Note: the PDK is modified. The flow below ran on IHP SG13G2 with a modified .lib file, in which the cells' delays, pin capacitances and power were randomly rescaled. The results are therefore not those of the original IHP SG13G2. The other PDK files (.lef, .gds, wire RC) are unchanged.

===== src/rtl/dac_frame_serializer.sv =====
// ============================================================================
//  Module   : dac_frame_serializer
//  Brief    : Stereo DAC serializer. Accepts one {left,right} word per frame
//             over valid/ready into a 1-entry buffer and shifts it MSB-first
//             onto DACDAT_SER on the BCLK falling edge, aligned to the
//             codec-driven DACLRCK (I2S or left-justified). Reports lock
//             and underrun status.
//  Option   : define DAC_SER_UNDERRUN_CNT_EN to add the saturating 16-bit
//             UNDERRUN_CNT output.
//  Revision : 1.0  initial release
// ============================================================================
`default_nettype none

module dac_frame_serializer #(
    parameter int SAMPLE_W = 16,
    parameter int SLOT_W   = 32,
    parameter int MODE     = 1,
    parameter bit LEFT_LVL = 1'b0
) (
    input  logic                  BCLK,
    input  logic                  RST_N,
    input  logic                  DACLRCK,
    input  logic [2*SAMPLE_W-1:0] DATA_PAR,
    input  logic                  DATA_VALID,
    output logic                  DATA_READY,
    output logic                  DACDAT_SER,
    output logic                  LOCKED,
    output logic                  UNDERRUN
`ifdef DAC_SER_UNDERRUN_CNT_EN
    ,
    output logic [15:0]           UNDERRUN_CNT
`endif
);

    // Bit counter must hold the lock-loss threshold SLOT_W + 3.
    localparam int               c_bw    = $clog2(SLOT_W + 4);
    localparam logic [c_bw-1:0]  c_b_max = c_bw'(SLOT_W + 3);
    localparam logic [c_bw-1:0]  c_b_lo  = c_bw'(MODE);
    localparam logic [c_bw-1:0]  c_sw    = c_bw'(SAMPLE_W);
    localparam logic [c_bw-1:0]  c_one   = c_bw'(1);

    typedef enum logic [0:0] {
        ST_SYNC = 1'b0,
        ST_RUN  = 1'b1
    } state_t;

    state_t                  state_q, state_d;
    logic                    lrck_q;
    logic [2*SAMPLE_W-1:0]   buf_q, buf_d;
    logic                    buf_full_q, buf_full_d;
    logic [2*SAMPLE_W-1:0]   frame_q, frame_d;
    logic [SAMPLE_W-1:0]     sh_q, sh_d;
    logic [c_bw-1:0]         b_q, b_d;
    logic                    dat_q, dat_d;
    logic                    und_q, und_d;

    logic                    w_slot_edge;
    logic                    w_frame_start;
    logic                    w_accept;
    logic [SAMPLE_W-1:0]     w_src;
    logic [c_bw-1:0]         w_pos;

    assign w_slot_edge   = (DACLRCK != lrck_q);
    assign w_frame_start = w_slot_edge && (DACLRCK == LEFT_LVL);
    assign w_accept      = DATA_VALID && !buf_full_q;

    assign DATA_READY = !buf_full_q;
    assign DACDAT_SER = dat_q;
    assign LOCKED     = (state_q == ST_RUN);
    assign UNDERRUN   = und_q;

    // Next-state: handshake, frame load, slot alignment, bit shifting, lock loss.
    always_comb begin
        state_d    = state_q;
        buf_d      = buf_q;
        buf_full_d = buf_full_q;
        frame_d    = frame_q;
        sh_d       = sh_q;
        b_d        = b_q;
        dat_d      = 1'b0;
        und_d      = 1'b0;
        w_src      = sh_q;
        w_pos      = '0;

        // A word arriving while the buffer is full is ignored; a word on a
        // frame-start cycle with an empty buffer is kept for the next frame.
        if (w_accept) begin
            buf_d      = DATA_PAR;
            buf_full_d = 1'b1;
        end

        // A frame start locks (or keeps) the serializer and loads a new word.
        if (w_frame_start) begin
            state_d = ST_RUN;
            if (buf_full_q) begin
                frame_d    = buf_q;
                buf_full_d = 1'b0;
            end else begin
                frame_d = '0;
                und_d   = 1'b1;
            end
        end

        if (state_d == ST_RUN) begin
            // Any slot edge restarts the slot, dropping unsent bits of a short slot.
            if (w_slot_edge) begin
                b_d   = '0;
                w_src = (DACLRCK == LEFT_LVL) ? frame_d[2*SAMPLE_W-1:SAMPLE_W]
                                              : frame_d[SAMPLE_W-1:0];
            end else if (b_q != c_b_max) begin
                b_d = b_q + c_one;
            end

            // Position wraps to a large value before the first data bit in I2S.
            w_pos = b_d - c_b_lo;

            if (!w_slot_edge && (b_d == c_b_max)) begin
                state_d = ST_SYNC;
            end else if (w_pos < c_sw) begin
                dat_d = w_src[SAMPLE_W-1];
                sh_d  = {w_src[SAMPLE_W-2:0], 1'b0};
            end else begin
                sh_d = w_src;
            end
        end
    end

    // State registers, updated on the BCLK falling edge.
    always_ff @(negedge BCLK or negedge RST_N) begin
        if (!RST_N) begin
            state_q    <= ST_SYNC;
            lrck_q     <= 1'b0;
            buf_q      <= '0;
            buf_full_q <= 1'b0;
            frame_q    <= '0;
            sh_q       <= '0;
            b_q        <= '0;
            dat_q      <= 1'b0;
            und_q      <= 1'b0;
        end else begin
            state_q    <= state_d;
            lrck_q     <= DACLRCK;
            buf_q      <= buf_d;
            buf_full_q <= buf_full_d;
            frame_q    <= frame_d;
            sh_q       <= sh_d;
            b_q        <= b_d;
            dat_q      <= dat_d;
            und_q      <= und_d;
        end
    end

`ifdef DAC_SER_UNDERRUN_CNT_EN
    logic [15:0] ucnt_q;

    assign UNDERRUN_CNT = ucnt_q;

    // Saturating count of underrun pulses, cleared only by reset.
    always_ff @(negedge BCLK or negedge RST_N) begin
        if (!RST_N) begin
            ucnt_q <= '0;
        end else if (und_d && (ucnt_q != 16'hFFFF)) begin
            ucnt_q <= ucnt_q + 16'd1;
        end
    end
`endif

endmodule

`default_nettype wire

===== config.mk =====
export PLATFORM = ihp-sg13g2
export DESIGN_NAME = dac_frame_serializer
export DESIGN_NICKNAME = d
export VERILOG_FILES = /design/src/rtl/dac_frame_serializer.sv
export SDC_FILE = /design/constraint.sdc
export NUM_CORES = 1
export LEC_CHECK = 0
export CAP_MARGIN = 5
export CORE_MARGIN = 25
export CORE_UTILIZATION = 56
export CTS_CLUSTER_SIZE = 7
export DETAILED_ROUTE_END_ITERATION = 12
export DONT_BUFFER_PORTS = 1
export LIB_FILES = /design/modified/sg13g2_stdcell_typ_1p20V_25C.lib
export PLACE_DENSITY = 0.75
export SLEW_MARGIN = 20
export SYNTH_ARGS = -nofsm -noshare
export SYNTH_HDL_FRONTEND = slang
export SYNTH_SLANG_ARGS = --single-unit

===== constraint.sdc =====
create_clock -name BCLK -period 4.2 [get_ports BCLK]
set_input_delay 0.84 -clock BCLK [delete_from_list [all_inputs] [get_ports BCLK]]
set_output_delay 0.84 -clock BCLK [all_outputs]
set_load 0.01 [all_outputs]

===== ihp-sg13g2_excerpts/config.mk =====
# Some lines of ihp-sg13g2/config.mk
# The design's config.mk overrides what is set with ?=.
export DONT_USE_CELLS += \
sg13g2_lgcp_1 \
sg13g2_sighold \
sg13g2_slgcp_1 \
sg13g2_dfrbp_2
export MIN_ROUTING_LAYER    ?= Metal2
export MAX_ROUTING_LAYER    ?= Metal5

===== ihp-sg13g2_excerpts/tech.lef =====
# Some lines of ihp-sg13g2/lef/sg13g2_tech.lef
LAYER Metal2
  TYPE ROUTING ;
  DIRECTION VERTICAL ;
  PITCH 0.48 ;
  WIDTH 0.20 ;
END Metal2
LAYER Metal3
  TYPE ROUTING ;
  DIRECTION HORIZONTAL ;
  PITCH 0.42 ;
  WIDTH 0.20 ;
END Metal3
LAYER Metal4
  TYPE ROUTING ;
  DIRECTION VERTICAL ;
  PITCH 0.48 ;
  WIDTH 0.20 ;
END Metal4
LAYER Metal5
  TYPE ROUTING ;
  DIRECTION HORIZONTAL ;
  PITCH 0.42 ;
  WIDTH 0.20 ;
END Metal5
# Some lines of ihp-sg13g2/lef/sg13g2_stdcell.lef
SITE CoreSite
  CLASS CORE ;
  SIZE 0.48 BY 3.78 ;
END CoreSite

===== ihp-sg13g2_excerpts/setRC.tcl =====
# Some lines of ihp-sg13g2/setRC.tcl
# kohm/um and pF/um, for estimates until the routed wires are extracted.
set_layer_rc -layer Metal2 -resistance 2.53519E-03 -capacitance 1.69121E-04
set_layer_rc -layer Metal3 -resistance 1.54329E-03 -capacitance 1.82832E-04
set_layer_rc -layer Metal4 -resistance 6.31424E-04 -capacitance 1.66454E-04
set_layer_rc -layer Metal5 -resistance 6.84051E-04 -capacitance 8.57431E-05
set_wire_rc -signal -resistance 2.07259E-03 -capacitance 1.73072E-04
set_wire_rc -clock -resistance 2.48603E-03 -capacitance 1.44812E-04

===== ihp-sg13g2_excerpts/modified/cells.lib =====
/* modified .lib (not the original values) */
/* Excerpt of the modified library that the flow read. Cells: for some kinds of gate, the type with
   the most instances after synthesis of the first run. The tables are samples, cut to their first
   index points. Everything else is left out. */
/* /design/modified/sg13g2_stdcell_typ_1p20V_25C.lib (modified) */
library (sg13g2_stdcell_typ_1p20V_25C) {
  delay_model : table_lookup;
  capacitive_load_unit (1,pf);
  leakage_power_unit : "1pW";
  time_unit : "1ns";
  voltage_unit : "1V";
  nom_voltage : 1.2;
  power_lut_template (POWER_7x7ds1) {
    variable_1 : input_transition_time;
    variable_2 : total_output_net_capacitance;
  }
  lu_table_template (TIMING_DELAY_7x7ds1) {
    variable_1 : input_net_transition;
    variable_2 : total_output_net_capacitance;
  }
  power_lut_template (passive_POWER_7x1ds1) {
    variable_1 : input_transition_time;
  }
  cell (sg13g2_a221oi_1) {
    area : 14.5152;
    cell_leakage_power : 255.727;
    pin (Y) {
      direction : "output";
      function : "!((A1*A2)+(B1*B2)+C1)";
      max_capacitance : 0.3;
      timing () {
        related_pin : "A1";
        timing_sense : negative_unate;
        timing_type : combinational;
        cell_rise (TIMING_DELAY_7x7ds1) {
          index_1 ("0.0186, 0.0966, 0.174");
          index_2 ("0.001, 0.0234");
          values ( \
            "0.135623, 0.390335", \
            "0.171624, 0.429006", \
            "0.19661, 0.458156" \
          );
        }
      }
    }
    pin (A1) {
      direction : "input";
      capacitance : 0.00255123;
    }
    pin (A2) {
      direction : "input";
      capacitance : 0.00258212;
    }
    pin (B1) {
      direction : "input";
      capacitance : 0.0025151;
    }
    pin (B2) {
      direction : "input";
      capacitance : 0.00259771;
    }
    pin (C1) {
      direction : "input";
      capacitance : 0.00245607;
    }
  }
  cell (sg13g2_and3_1) {
    area : 12.7008;
    cell_leakage_power : 164.261;
    pin (X) {
      direction : "output";
      function : "(A*B*C)";
      max_capacitance : 0.3;
      timing () {
        related_pin : "A";
        timing_sense : positive_unate;
        timing_type : combinational;
        cell_rise (TIMING_DELAY_7x7ds1) {
          index_1 ("0.0186, 0.0966");
          index_2 ("0.001, 0.0234");
          values ( \
            "0.13575, 0.249917", \
            "0.183767, 0.298705" \
          );
        }
      }
    }
    pin (A) {
      direction : "input";
      capacitance : 0.00248501;
    }
    pin (B) {
      direction : "input";
      capacitance : 0.00246412;
    }
    pin (C) {
      direction : "input";
      capacitance : 0.00247203;
    }
  }
  cell (sg13g2_buf_1) {
    area : 7.2576;
    cell_leakage_power : 136.793;
    pin (X) {
      direction : "output";
      function : "A";
      max_capacitance : 0.3;
      timing () {
        related_pin : "A";
        timing_sense : positive_unate;
        timing_type : combinational;
        cell_rise (TIMING_DELAY_7x7ds1) {
          index_1 ("0.0186, 0.0966");
          index_2 ("0.001, 0.0234, 0.039");
          values ( \
            "0.0909526, 0.211026, 0.290771", \
            "0.151843, 0.273087, 0.352961" \
          );
        }
      }
    }
    pin (A) {
      direction : "input";
      capacitance : 0.00258026;
    }
  }
  cell (sg13g2_dfrbpq_1) {
    area : 48.9888;
    cell_leakage_power : 801.51;
    pin (Q) {
      direction : "output";
      function : "IQ";
      max_capacitance : 0.3;
      timing () {
        related_pin : "CLK";
        timing_sense : non_unate;
        timing_type : rising_edge;
        cell_rise (TIMING_DELAY_7x7ds1) {
          index_1 ("0.0186, 0.0966");
          index_2 ("0.001, 0.0234, 0.039");
          values ( \
            "0.273546, 0.387723, 0.463526", \
            "0.339295, 0.454479, 0.530485" \
          );
        }
      }
    }
    pin (CLK) {
      direction : "input";
      capacitance : 0.0026035;
      internal_power () {
        rise_power (passive_POWER_7x1ds1) {
          index_1 ("0.0186, 0.0966");
          values ( \
            "0.012041, 0.0116199" \
          );
        }
      }
    }
    pin (D) {
      direction : "input";
      capacitance : 0.00133444;
    }
    pin (RESET_B) {
      direction : "input";
      capacitance : 0.00478146;
    }
    ff (IQ,IQN) {
      clear : "RESET_B'";
      clocked_on : "CLK";
      next_state : "D";
    }
  }
  cell (sg13g2_inv_1) {
    area : 5.4432;
    cell_leakage_power : 93.8748;
    pin (Y) {
      direction : "output";
      function : "!(A)";
      max_capacitance : 0.3;
      timing () {
        related_pin : "A";
        timing_sense : negative_unate;
        timing_type : combinational;
        cell_rise (TIMING_DELAY_7x7ds1) {
          index_1 ("0.0186, 0.0966, 0.174");
          index_2 ("0.001, 0.0234");
          values ( \
            "0.0318753, 0.13159", \
            "0.0617418, 0.197437", \
            "0.0766619, 0.249597" \
          );
        }
      }
    }
    pin (A) {
      direction : "input";
      capacitance : 0.00226529;
    }
  }
  cell (sg13g2_mux2_1) {
    area : 18.144;
    cell_leakage_power : 347.338;
    pin (X) {
      direction : "output";
      function : "(!S*A0)+(S*A1)";
      max_capacitance : 0.3;
      timing () {
        related_pin : "A0";
        timing_sense : positive_unate;
        timing_type : combinational;
        cell_rise (TIMING_DELAY_7x7ds1) {
          index_1 ("0.0186, 0.0966");
          index_2 ("0.001, 0.0234");
          values ( \
            "0.0956479, 0.181146", \
            "0.138643, 0.224544" \
          );
        }
      }
      internal_power () {
        related_pin : "S";
        rise_power (POWER_7x7ds1) {
          index_1 ("0.0186, 0.0966");
          index_2 ("0.001, 0.0234, 0.039");
          values ( \
            "0.00571837, 0.00595814, 0.00597547", \
            "0.00566082, 0.00588844, 0.00592523" \
          );
        }
      }
    }
    pin (A0) {
      direction : "input";
      capacitance : 0.00214102;
    }
    pin (A1) {
      direction : "input";
      capacitance : 0.00222115;
    }
    pin (S) {
      direction : "input";
      capacitance : 0.00388874;
    }
  }
  cell (sg13g2_nand3_1) {
    area : 9.072;
    cell_leakage_power : 120.315;
    pin (Y) {
      direction : "output";
      function : "!(A*B*C)";
      max_capacitance : 0.3;
      timing () {
        related_pin : "A";
        timing_sense : negative_unate;
        timing_type : combinational;
        cell_rise (TIMING_DELAY_7x7ds1) {
          index_1 ("0.0186, 0.0966");
          index_2 ("0.001, 0.0234, 0.039");
          values ( \
            "0.0350975, 0.12246, 0.181698", \
            "0.0675331, 0.181344, 0.242486" \
          );
        }
      }
    }
    pin (A) {
      direction : "input";
      capacitance : 0.00267819;
    }
    pin (B) {
      direction : "input";
      capacitance : 0.00279883;
    }
    pin (C) {
      direction : "input";
      capacitance : 0.00277063;
    }
  }
  cell (sg13g2_nor2_1) {
    area : 7.2576;
    cell_leakage_power : 87.0697;
    pin (Y) {
      direction : "output";
      function : "!(A+B)";
      max_capacitance : 0.3;
      timing () {
        related_pin : "A";
        timing_sense : negative_unate;
        timing_type : combinational;
        cell_rise (TIMING_DELAY_7x7ds1) {
          index_1 ("0.0186, 0.0966, 0.174");
          index_2 ("0.001, 0.0234");
          values ( \
            "0.070053, 0.288771", \
            "0.10957, 0.340747", \
            "0.131042, 0.386097" \
          );
        }
      }
    }
    pin (A) {
      direction : "input";
      capacitance : 0.00301027;
    }
    pin (B) {
      direction : "input";
      capacitance : 0.00288987;
    }
  }
  cell (sg13g2_o21ai_1) {
    area : 9.072;
    cell_leakage_power : 231.751;
    pin (Y) {
      direction : "output";
      function : "!((A1+A2)*B1)";
      max_capacitance : 0.3;
      timing () {
        related_pin : "A1";
        timing_sense : negative_unate;
        timing_type : combinational;
        cell_rise (TIMING_DELAY_7x7ds1) {
          index_1 ("0.0186, 0.0966");
          index_2 ("0.001, 0.0234");
          values ( \
            "0.126999, 0.424891", \
            "0.181162, 0.486461" \
          );
        }
      }
      internal_power () {
        related_pin : "B1";
        rise_power (POWER_7x7ds1) {
          index_1 ("0.0186, 0.0966, 0.174");
          index_2 ("0.001, 0.0234, 0.039");
          values ( \
            "0.00179519, 0.00233957, 0.00233149", \
            "0.00163261, 0.00208938, 0.00213069", \
            "0.00178979, 0.00193604, 0.00208058" \
          );
        }
      }
    }
    pin (A1) {
      direction : "input";
      capacitance : 0.00313554;
    }
    pin (A2) {
      direction : "input";
      capacitance : 0.00310676;
    }
    pin (B1) {
      direction : "input";
      capacitance : 0.00298496;
    }
  }
  cell (sg13g2_xnor2_1) {
    area : 14.5152;
    cell_leakage_power : 227.877;
    pin (Y) {
      direction : "output";
      function : "!(A^B)";
      max_capacitance : 0.3;
      timing () {
        related_pin : "A";
        timing_sense : non_unate;
        timing_type : combinational;
        cell_rise (TIMING_DELAY_7x7ds1) {
          index_1 ("0.0186, 0.0966");
          index_2 ("0.001, 0.0234, 0.039");
          values ( \
            "0.0587478, 0.201328, 0.298455", \
            "0.0884928, 0.23607, 0.333589" \
          );
        }
      }
    }
    pin (A) {
      direction : "input";
      capacitance : 0.00432878;
    }
    pin (B) {
      direction : "input";
      capacitance : 0.003918;
    }
  }
}

Results with the modified .lib:
# Yosys cells after proc, flatten, opt, wreduce, memory -nomap -nowiden
# Cells that the tools add are included.
# W data, S select, Z words.
# op_classes
n_addsub,2
n_lt_le_gt_ge,1
n_eq_ne,3
mux,19
bitwise,2
reduce_logical,6
# op_table
operator,n
$mux W32,2
$mux W16,3
$mux W6,3
$mux W1,11
$add A6 B1 Y6 const B,1
$eq A6 B6 Y1 const B,1
$lt A6 B5 Y1 const B,1
$ne A6 B6 Y1 const B,1
$sub A6 B1 Y6 const B,1
$logic_and A1 B1 Y1,3
$logic_not A1 Y1,2
$not A1 Y1,2
$reduce_and A2 Y1,1
$ne A1 B1 Y1,1
# word_totals
reg_bits,91

# Depth between registers and ports, before layout
# Gate-level depths: netlist of the first run.
# logic_depth
word_depth,9
ltp_mapped,7
ltp_nobuf,5

# Use of the excerpt's cells after synthesis of the first run
# synth_cells_by_type
lib_cell,n,area_um2
dfrbpq_1,75,3674.2
mux2_1,48,870.9
o21ai_1,38,344.7
nand3_1,24,217.7
inv_1,22,119.8
buf_1,15,108.9
a221oi_1,12,174.2
and3_1,12,152.4
nor2_1,8,58.1
xnor2_1,1,14.5
other types (15),62,625.8
all cells,317,6361.1

Results with the modified .lib:
==> out/results.txt, run 1 <==
Violated checks: max-fanout violations
Post-synthesis register bit count: 75
Max clock buf depth: 2
Final WL: 11200 um
Crit-path max FO: 4
Slew @ Worst Pin: 0.448 ns
CP delay by family, top: flip-flops
Syn_nets: 353
Starting Density: 0.588
Sink Count: 75
Critical path endpoint category: output pin
Worst-path clk slew: 0.05 ns
WP depth: 1
Average size of a mapped cell: 20.1 um^2
Post-DR vias/cell: 5.97
Pwr dens: 313 mW/mm^2
Most frequent cell after synthesis: dfrbpq_1
Main synth FF type: dfrbpq_1
Post-synthesis sequential area ratio: 0.578
Site Rows: 27
Crit path buffers/inverters: 1
CTS Buf Count: 17
Area contributors post-synth: dfrbpq_1 (58%), mux2_1 (14%), o21ai_1 (5.4%)
Max-fanout violation count: 1
Worst IR drop on VDD: 0.00237 V
Final Hold Fails: 0
Switch share: 0.199
CP Data Arrival Time: 3.24 ns
CTS tree: done
Synth top cells by count: dfrbpq_1 (75), mux2_1 (48), o21ai_1 (38), nand3_1 (24), inv_1 (22)
Vias in the first global route: 2781
LEAKAGE: 0.351 uW
Die Y: 157 um
Inst Count DP: 343
Clock share of power: 0.288
Number of DRC markers in iteration 0: 152
Max incr delay on CP: 0.37 ns
Hold Path Stages: 1
Residual DRC: 0
Synthesized area: 0.00636 mm^2
CP required: 3.36 ns
Clock Latency Late Sink: 0.70 ns
Count of different cell masters after synthesis: 25
Final nets: 472
Post-CTS resize count: 1
I/O pin cnt: 40
CTS H-tree lvls: 4
WL Metal2: 6330 um
WHS: 0.517 ns
RSZ-0062 raised after global routing: no
Sequential power share: 0.613
Tightest Hold Check Type: reg2reg
Area leader, netlist: dfrbpq_1
Status: finished with violations
Comb power frac: 0.099
Routed len/inst: 25.5 um
Largest net degree at the start of global routing: 76
Via count: 2623
Antenna Nets Post-Route: 0
GRT Overall Usage: 0.0674
Post-DP HPWL: 7550 um
Worst slew margin: 0.821
First-pass GRT wire length: 18300 um
DR WL Metal3: 4530 um
Layout Skew: 0.0315 ns
Setup violators final: 0
Antenna cells: 0
Pre-Repair DR Iteration Count: 5
Die ar.: 0.0245 mm^2
Placed Instance Area: 0.00664 mm^2
Post-synth top area share: 0.578
Port bufs: 0
Synth-to-layout area growth: 17.3%
RD Place Congestion: 0.478
P_sw: 466 uW
Reg2Reg Depth: 7
Yosys warns: 1
Final Non-Filler Cells: 439
Pint: 1870 uW
Antenna violations before repair: 0
Layout cell share with drive strength beyond 1: 0.0934
Startpoint types: register
Crit-path cells: inv_2
CP Class: reg2out
Setup repair bufs after CTS: 0
Slew Limit Fails: 0
N_taps: 0
Root Buffer: buf_4
Final Cell Area: 0.00746 mm^2
GRT overflow: 0
Post-Syn Instances: 317
Reg2Reg Setup Slack: 1.72 ns
Max-cap viol count: 0
Die extent in x: 157 um
Core area: 0.0108 mm^2
Slowest cell on crit path: dfrbpq_2
CTS Hold Bufs: 0
DR WL Metal4: 310 um
==> flip-flops by register name, indices dropped and copies added (netlist names) <==
signal      cells
frame_q        16
LOCKED          1
DACDAT_SER      1
buf_full_q      1
b_q             6
UNDERRUN        1
sh_q           16
lrck_q          1
buf_q          32
==> final timing paths <==
check,start,to
worst min register to register,buf_q[4],buf_q[4]
min in group asynchronous,RST_N,buf_q[27]
worst max-delay path,buf_full_q,DATA_READY
worst min-delay path,buf_q[4],buf_q[4]
worst max register to register,b_q[4],sh_q[15]
max in group asynchronous,RST_N,lrck_q
==> cells by family (layout without fill, tap and decap cells) <==
kind of cell | count (synthesis) | count (layout) | share of synthesized area
XOR/XNOR | 1 | 1 | 0.00228
AO/OA/AOI/OAI | 65 | 65 | 0.105
buffers and inverters | 45 | 167 | 0.0505
AND/OR/NAND/NOR | 83 | 83 | 0.127
flip-flops | 75 | 75 | 0.578
multiplexers | 48 | 48 | 0.137
==> cell type report <==
class,count,area (um^2)
Fill cell,511,3360
Multi-Input combinational cell,197,2370
Clock inverter,80,435
Sequential cell,75,3680
Inverter,21,116
Timing Repair Buffer,49,477
Clock buffer,17,392
==> stage by stage <==
| step | setup slack, ns | total power (uW) | utilization | setup TNS [ns] |
|---|---|---|---|---|
| floorplan | -0.104 | 1660 | - | -0.930 |
| global placement | -0.126 | 1730 | 0.613 | -2.24 |
| detailed placement | -0.216 | 1750 | 0.613 | -3.67 |
| CTS | 0.0177 | 2340 | 0.689 | 0 |
| global route | 0.00551 | 2470 | 0.689 | 0 |
| finish | 0.122 | 2340 | 0.689 | 0 |
==> layer usage <==
metal | share of wire | global-route usage | vias up
Metal1 | - | - | 1440
Metal2 | 0.57 | 0.183 | 1126
Metal3 | 0.41 | 0.0965 | 57
Metal4 | 0.028 | 0 | 0
Metal5 | 0 | 0 | -
==> power groups by stage <==
stage / Combinational, uW / Clock [uW] / Sequential [uW]
2_1_floorplan: 176 / 72.6 / 1410
3_3_place_gp: 216 / 72.6 / 1450
3_5_place_dp: 228 / 72.6 / 1450
4_1_cts: 230 / 679 / 1440
5_1_grt: 262 / 756 / 1450
6_report: 231 / 673 / 1430
==> cells in the final DEF (no fill, tap or decap) <==
master	netlist	layout
nor2b_1	2	2
a221oi_1	12	12
and3_1	12	12
nor2_1	8	8
buf_1	15	31
mux2_1	48	48
a22oi_1	4	4
nor3_1	3	3
buf_4	1	4
nand2_1	9	9
xnor2_1	1	1
nand2b_1	6	6
inv_2	0	1
a21o_1	2	2
o21ai_1	38	38
dfrbpq_2	0	1
nand4_1	13	13
and2_1	2	2
nor4_2	1	1
nand3_1	24	24
dfrbpq_1	75	74
buf_8	1	21
nor2b_2	2	2
buf_2	6	10
nor2_2	1	1
a21oi_1	9	9
inv_1	22	100
(Power assumes the default switching activity.)
==> run 2, diff against run 1 <==
- ABC_AREA: default -> 1
- CORE_ASPECT_RATIO: default -> 2
- CORE_UTILIZATION: 56 -> 65
- PLACE_DENSITY: 0.75 -> 0.86
Results with the modified .lib:
==> run 2 against run 1 <==
  * The flow still finishes with violations (max-fanout violations)
  * Register-to-register slack better by 0.06 ns
  * Highest routed layer is now Metal5
  * Count of clock-buffer cells in the layout unchanged
  * Sequential power about the same
==> out/results.txt, run 2 <==
Uppermost routed layer: Metal5
Inst Count DP: 418 (+22%)
Port bufs: 0 (unchanged)
GRT overflow: 0 (unchanged)
Fill count: 344 (-33%)
Biggest register: buf_q
Status: finished with violations
Starting Density: 0.672 (+0.0844)
Post-synthesis sequential area ratio: 0.554 (-0.0236)
Average size of a mapped cell: 17.0 um^2 (-15%)
Most frequent cell after synthesis: nand2_1
Core area: 0.00987 mm^2 (-8.8%)
Number of DRC markers in iteration 0: 294 (+93%)
GRT Overall Usage: 0.0859 (+0.0185)
Post-Syn Instances: 389 (+23%)
Clock share of power: 0.385 (+0.097)
Worst slew margin: 0.863 (+0.0417)
Post-DR vias/cell: 6.23 (+4.3%)
Die Y: 193 um (+23%)
Worst IR drop on VDD: 0.00318 V (+34%)
First-pass GRT wire length: 21400 um (+17%)
WL Metal2: 7580 um (+20%)
Final WL: 13400 um (+20%)
Area contributors post-synth: dfrbpq_1 (55%), nand2_1 (15%), mux2_1 (8.5%)
CP Class: reg2out
Final Non-Filler Cells: 514 (+17%)
Synth-to-layout area growth: 22.8%
Layout cell share with drive strength beyond 1: 0.152 (+0.0584)
Post-synthesis register bit count: 75 (unchanged)
Layout Skew: 0.0311 ns (-0.000412 ns)
Via count: 3204 (+22%)
N_taps: 0 (unchanged)
CTS tree: done
RD Place Congestion: 0.513 (+7.3%)
RSZ-0062 raised after global routing: no
CP Data Arrival Time: 3.24 ns (about the same)
Comb power frac: 0.099 (about the same)
CTS Buf Count: 17 (unchanged)
CP required: 3.36 ns (about the same)
WHS Endpoint: sh_q[8]
Syn_nets: 425 (+20%)
Die extent in x: 121 um (-22%)
Final Hold Fails: 0 (unchanged)
Crit-path cells: inv_2
Routed len/inst: 26.1 um (+2.7%)
Max incr delay on CP: 0.38 ns (about the same)
Setup violators final: 0 (unchanged)
Main synth FF type: dfrbpq_1
Commonest non-fill, non-tap cell in the layout: nand2_1
Max-cap viol count: 0 (unchanged)
Startpoint types: register
Critical path endpoint category: output pin
Clock Latency Late Sink: 0.67 ns (-0.03 ns)
Crit-path max FO: 4 (unchanged)
Pwr dens: 338 mW/mm^2 (+7.8%)
Die ar.: 0.0234 mm^2 (-4.5%)
Sink Count: 75 (unchanged)
Final worst setup slack: 0.124 ns (+0.00217 ns)
R2R Path Start: b_q[3]
CTS Hold Bufs: 0 (unchanged)
Slew Limit Fails: 0 (unchanged)
Pint: 2190 uW (+17%)
Residual DRC: 0 (unchanged)
Reg2reg end: sh_q[2]
Synth top cells by count: nand2_1 (137), dfrbpq_1 (75), nand3_1 (33), mux2_1 (31), a21oi_1 (23)
Slowest cell on crit path: dfrbpq_2
Vias in the first global route: 3159 (+14%)
Site Rows: 37 (+37%)
WHS: 0.506 ns (-0.0111 ns)
Slew @ Worst Pin: 0.343 ns (-0.105 ns)
Number of flip-flops under the largest register name: 32 (unchanged)
Yosys warns: 1 (unchanged)
Count of different cell masters after synthesis: 25 (unchanged)
Biggest registers after layout: buf_q: 32 flops, frame_q: 16 flops, sh_q: 16 flops
P_sw: 560 uW (+20%)
Synthesized area: 0.00663 mm^2 (+4.2%)
Post-synth top area share: 0.554 (-0.0236)
Largest net degree at the start of global routing: 76 (unchanged)
Tightest Hold Check Type: reg2reg
Worst-path clk slew: 0.04 ns (about the same)
Hold path start: sh_q[8]
Hold Path Stages: 2 (+1)
Antenna violations before repair: 0 (unchanged)
CTS H-tree lvls: 4 (unchanged)
Sequential power share: 0.516 (-0.097)
Max-fanout violation count: 1 (unchanged)
Root Buffer: buf_8
Pre-CTS setup slack: -0.408 ns (-0.191 ns)
DR WL Metal3: 4690 um (+3.4%)
Antenna Nets Post-Route: 0 (unchanged)
Switch share: 0.204 (+0.00440)
Violated checks: max-fanout violations
Crit path buffers/inverters: 1 (unchanged)
Most frequent cells in the layout: nand2_1 (131), inv_1 (88), dfrbpq_1 (74), nand3_1 (33), mux2_1 (31)
LEAKAGE: 0.247 uW (-29%)
Post-DP HPWL: 8700 um (+15%)
Reg2Reg Setup Slack: 1.78 ns (+0.06 ns)
Reg2Reg Depth: 12 (+5)
CP delay by family, top: flip-flops
DR WL Metal4: 1160 um (+270%)
I/O pin cnt: 40 (unchanged)
Antenna cells: 0 (unchanged)
Max clock buf depth: 2 (unchanged)
Area leader, netlist: dfrbpq_1
Pre-Repair DR Iteration Count: 4 (-1)
Final nets: 547 (+16%)
-- run 2: cell count changes after synthesis, moves of 11 or more --
cell	previous run	this run
nand2_1	9	137
o21ai_1	38	7
mux2_1	48	31
a21oi_1	9	23
nand2_2	0	14
nor2b_1	2	15
a221oi_1	12	0
inv_1	22	10
and3_1	12	1
nand4_1	13	2
-- run 2: layer usage --
layer / vias to the layer above / global-route usage
Metal5: - / 0
Metal4: 2 / 0.00991
Metal3: 197 / 0.104
Metal2: 1431 / 0.246
Metal1: 1574 / -
-- run 2: worst max path at each step --
| stage | cells past startpoint | endpoint | start |
|---|---|---|---|
| after detailed placement | 10 | sh_q[3] | DACLRCK |
| after global placement | 10 | sh_q[4] | DACLRCK |
| final | 1 | DATA_READY | buf_full_q |
| after CTS | 1 | DATA_READY | buf_full_q |
| after global routing | 1 | DATA_READY | buf_full_q |
| after floorplan | 10 | sh_q[0] | DACLRCK |
-- run 2: worst reg2reg max path, stage delays in order (launching register included) --
cell	delay, ns
dfrbpq_1	0.39
inv_2	0.10
nand2_1	0.11
nor2b_1	0.20
nand2_1	0.21
a21oi_2	0.15
nand2_2	0.11
nor2_2	0.14
nand2_2	0.22
nand2_2	0.17
buf_1	0.26
nand2_2	0.10
nand2_1	0.07
-- run 2: cells by family after synthesis --
family / Yosys count / share of synthesized area
xor gates and xnor gates: 3 / 0.00657
buffers and inverters: 33 / 0.0465
DFF: 75 / 0.554
AOI/OAI and AO/OA: 34 / 0.0490
muxes: 31 / 0.0848
and+or+nand+nor: 213 / 0.259
-- run 2: cell type report --
| class | count | area, um^2 | share of cell area |
|---|---|---|---|
| Sequential cell | 75 | 3680 | 0.451 |
| Multi-Input combinational cell | 281 | 2680 | 0.329 |
| Clock buffer | 17 | 749 | 0.0920 |
| Timing Repair Buffer | 44 | 475 | 0.0584 |
| Clock inverter | 80 | 435 | 0.0535 |
| Inverter | 17 | 131 | 0.0160 |
-- run 2: power by group through the flow --
stage	Clock [uW]	Sequential, uW	Combinational (uW)
2_1_floorplan	72.6	1400	198
3_3_place_gp	72.6	1420	243
3_5_place_dp	72.6	1430	258
4_1_cts	1060	1420	271
5_1_grt	1130	1430	305
6_report	1060	1420	272
-- run 2: stage by stage --
stage	TNS, ns	util	power [uW]	area (um^2)
finish	0	0.825	2750	8140
global route	0	0.825	2860	8140
CTS	0	0.825	2750	8140
detailed placement	-6.70	0.705	1760	6960
floorplan	-2.81	-	1670	6700
global placement	-5.47	0.705	1740	6960
-- run 2: what timing repair did --
action / 4_1_cts / 5_1_grt
endpoints found under the setup margin: 1 / 3
setup buffers: 0 / 0
hold endpoints to repair: 0 / 0
resized for setup: 1 / 2
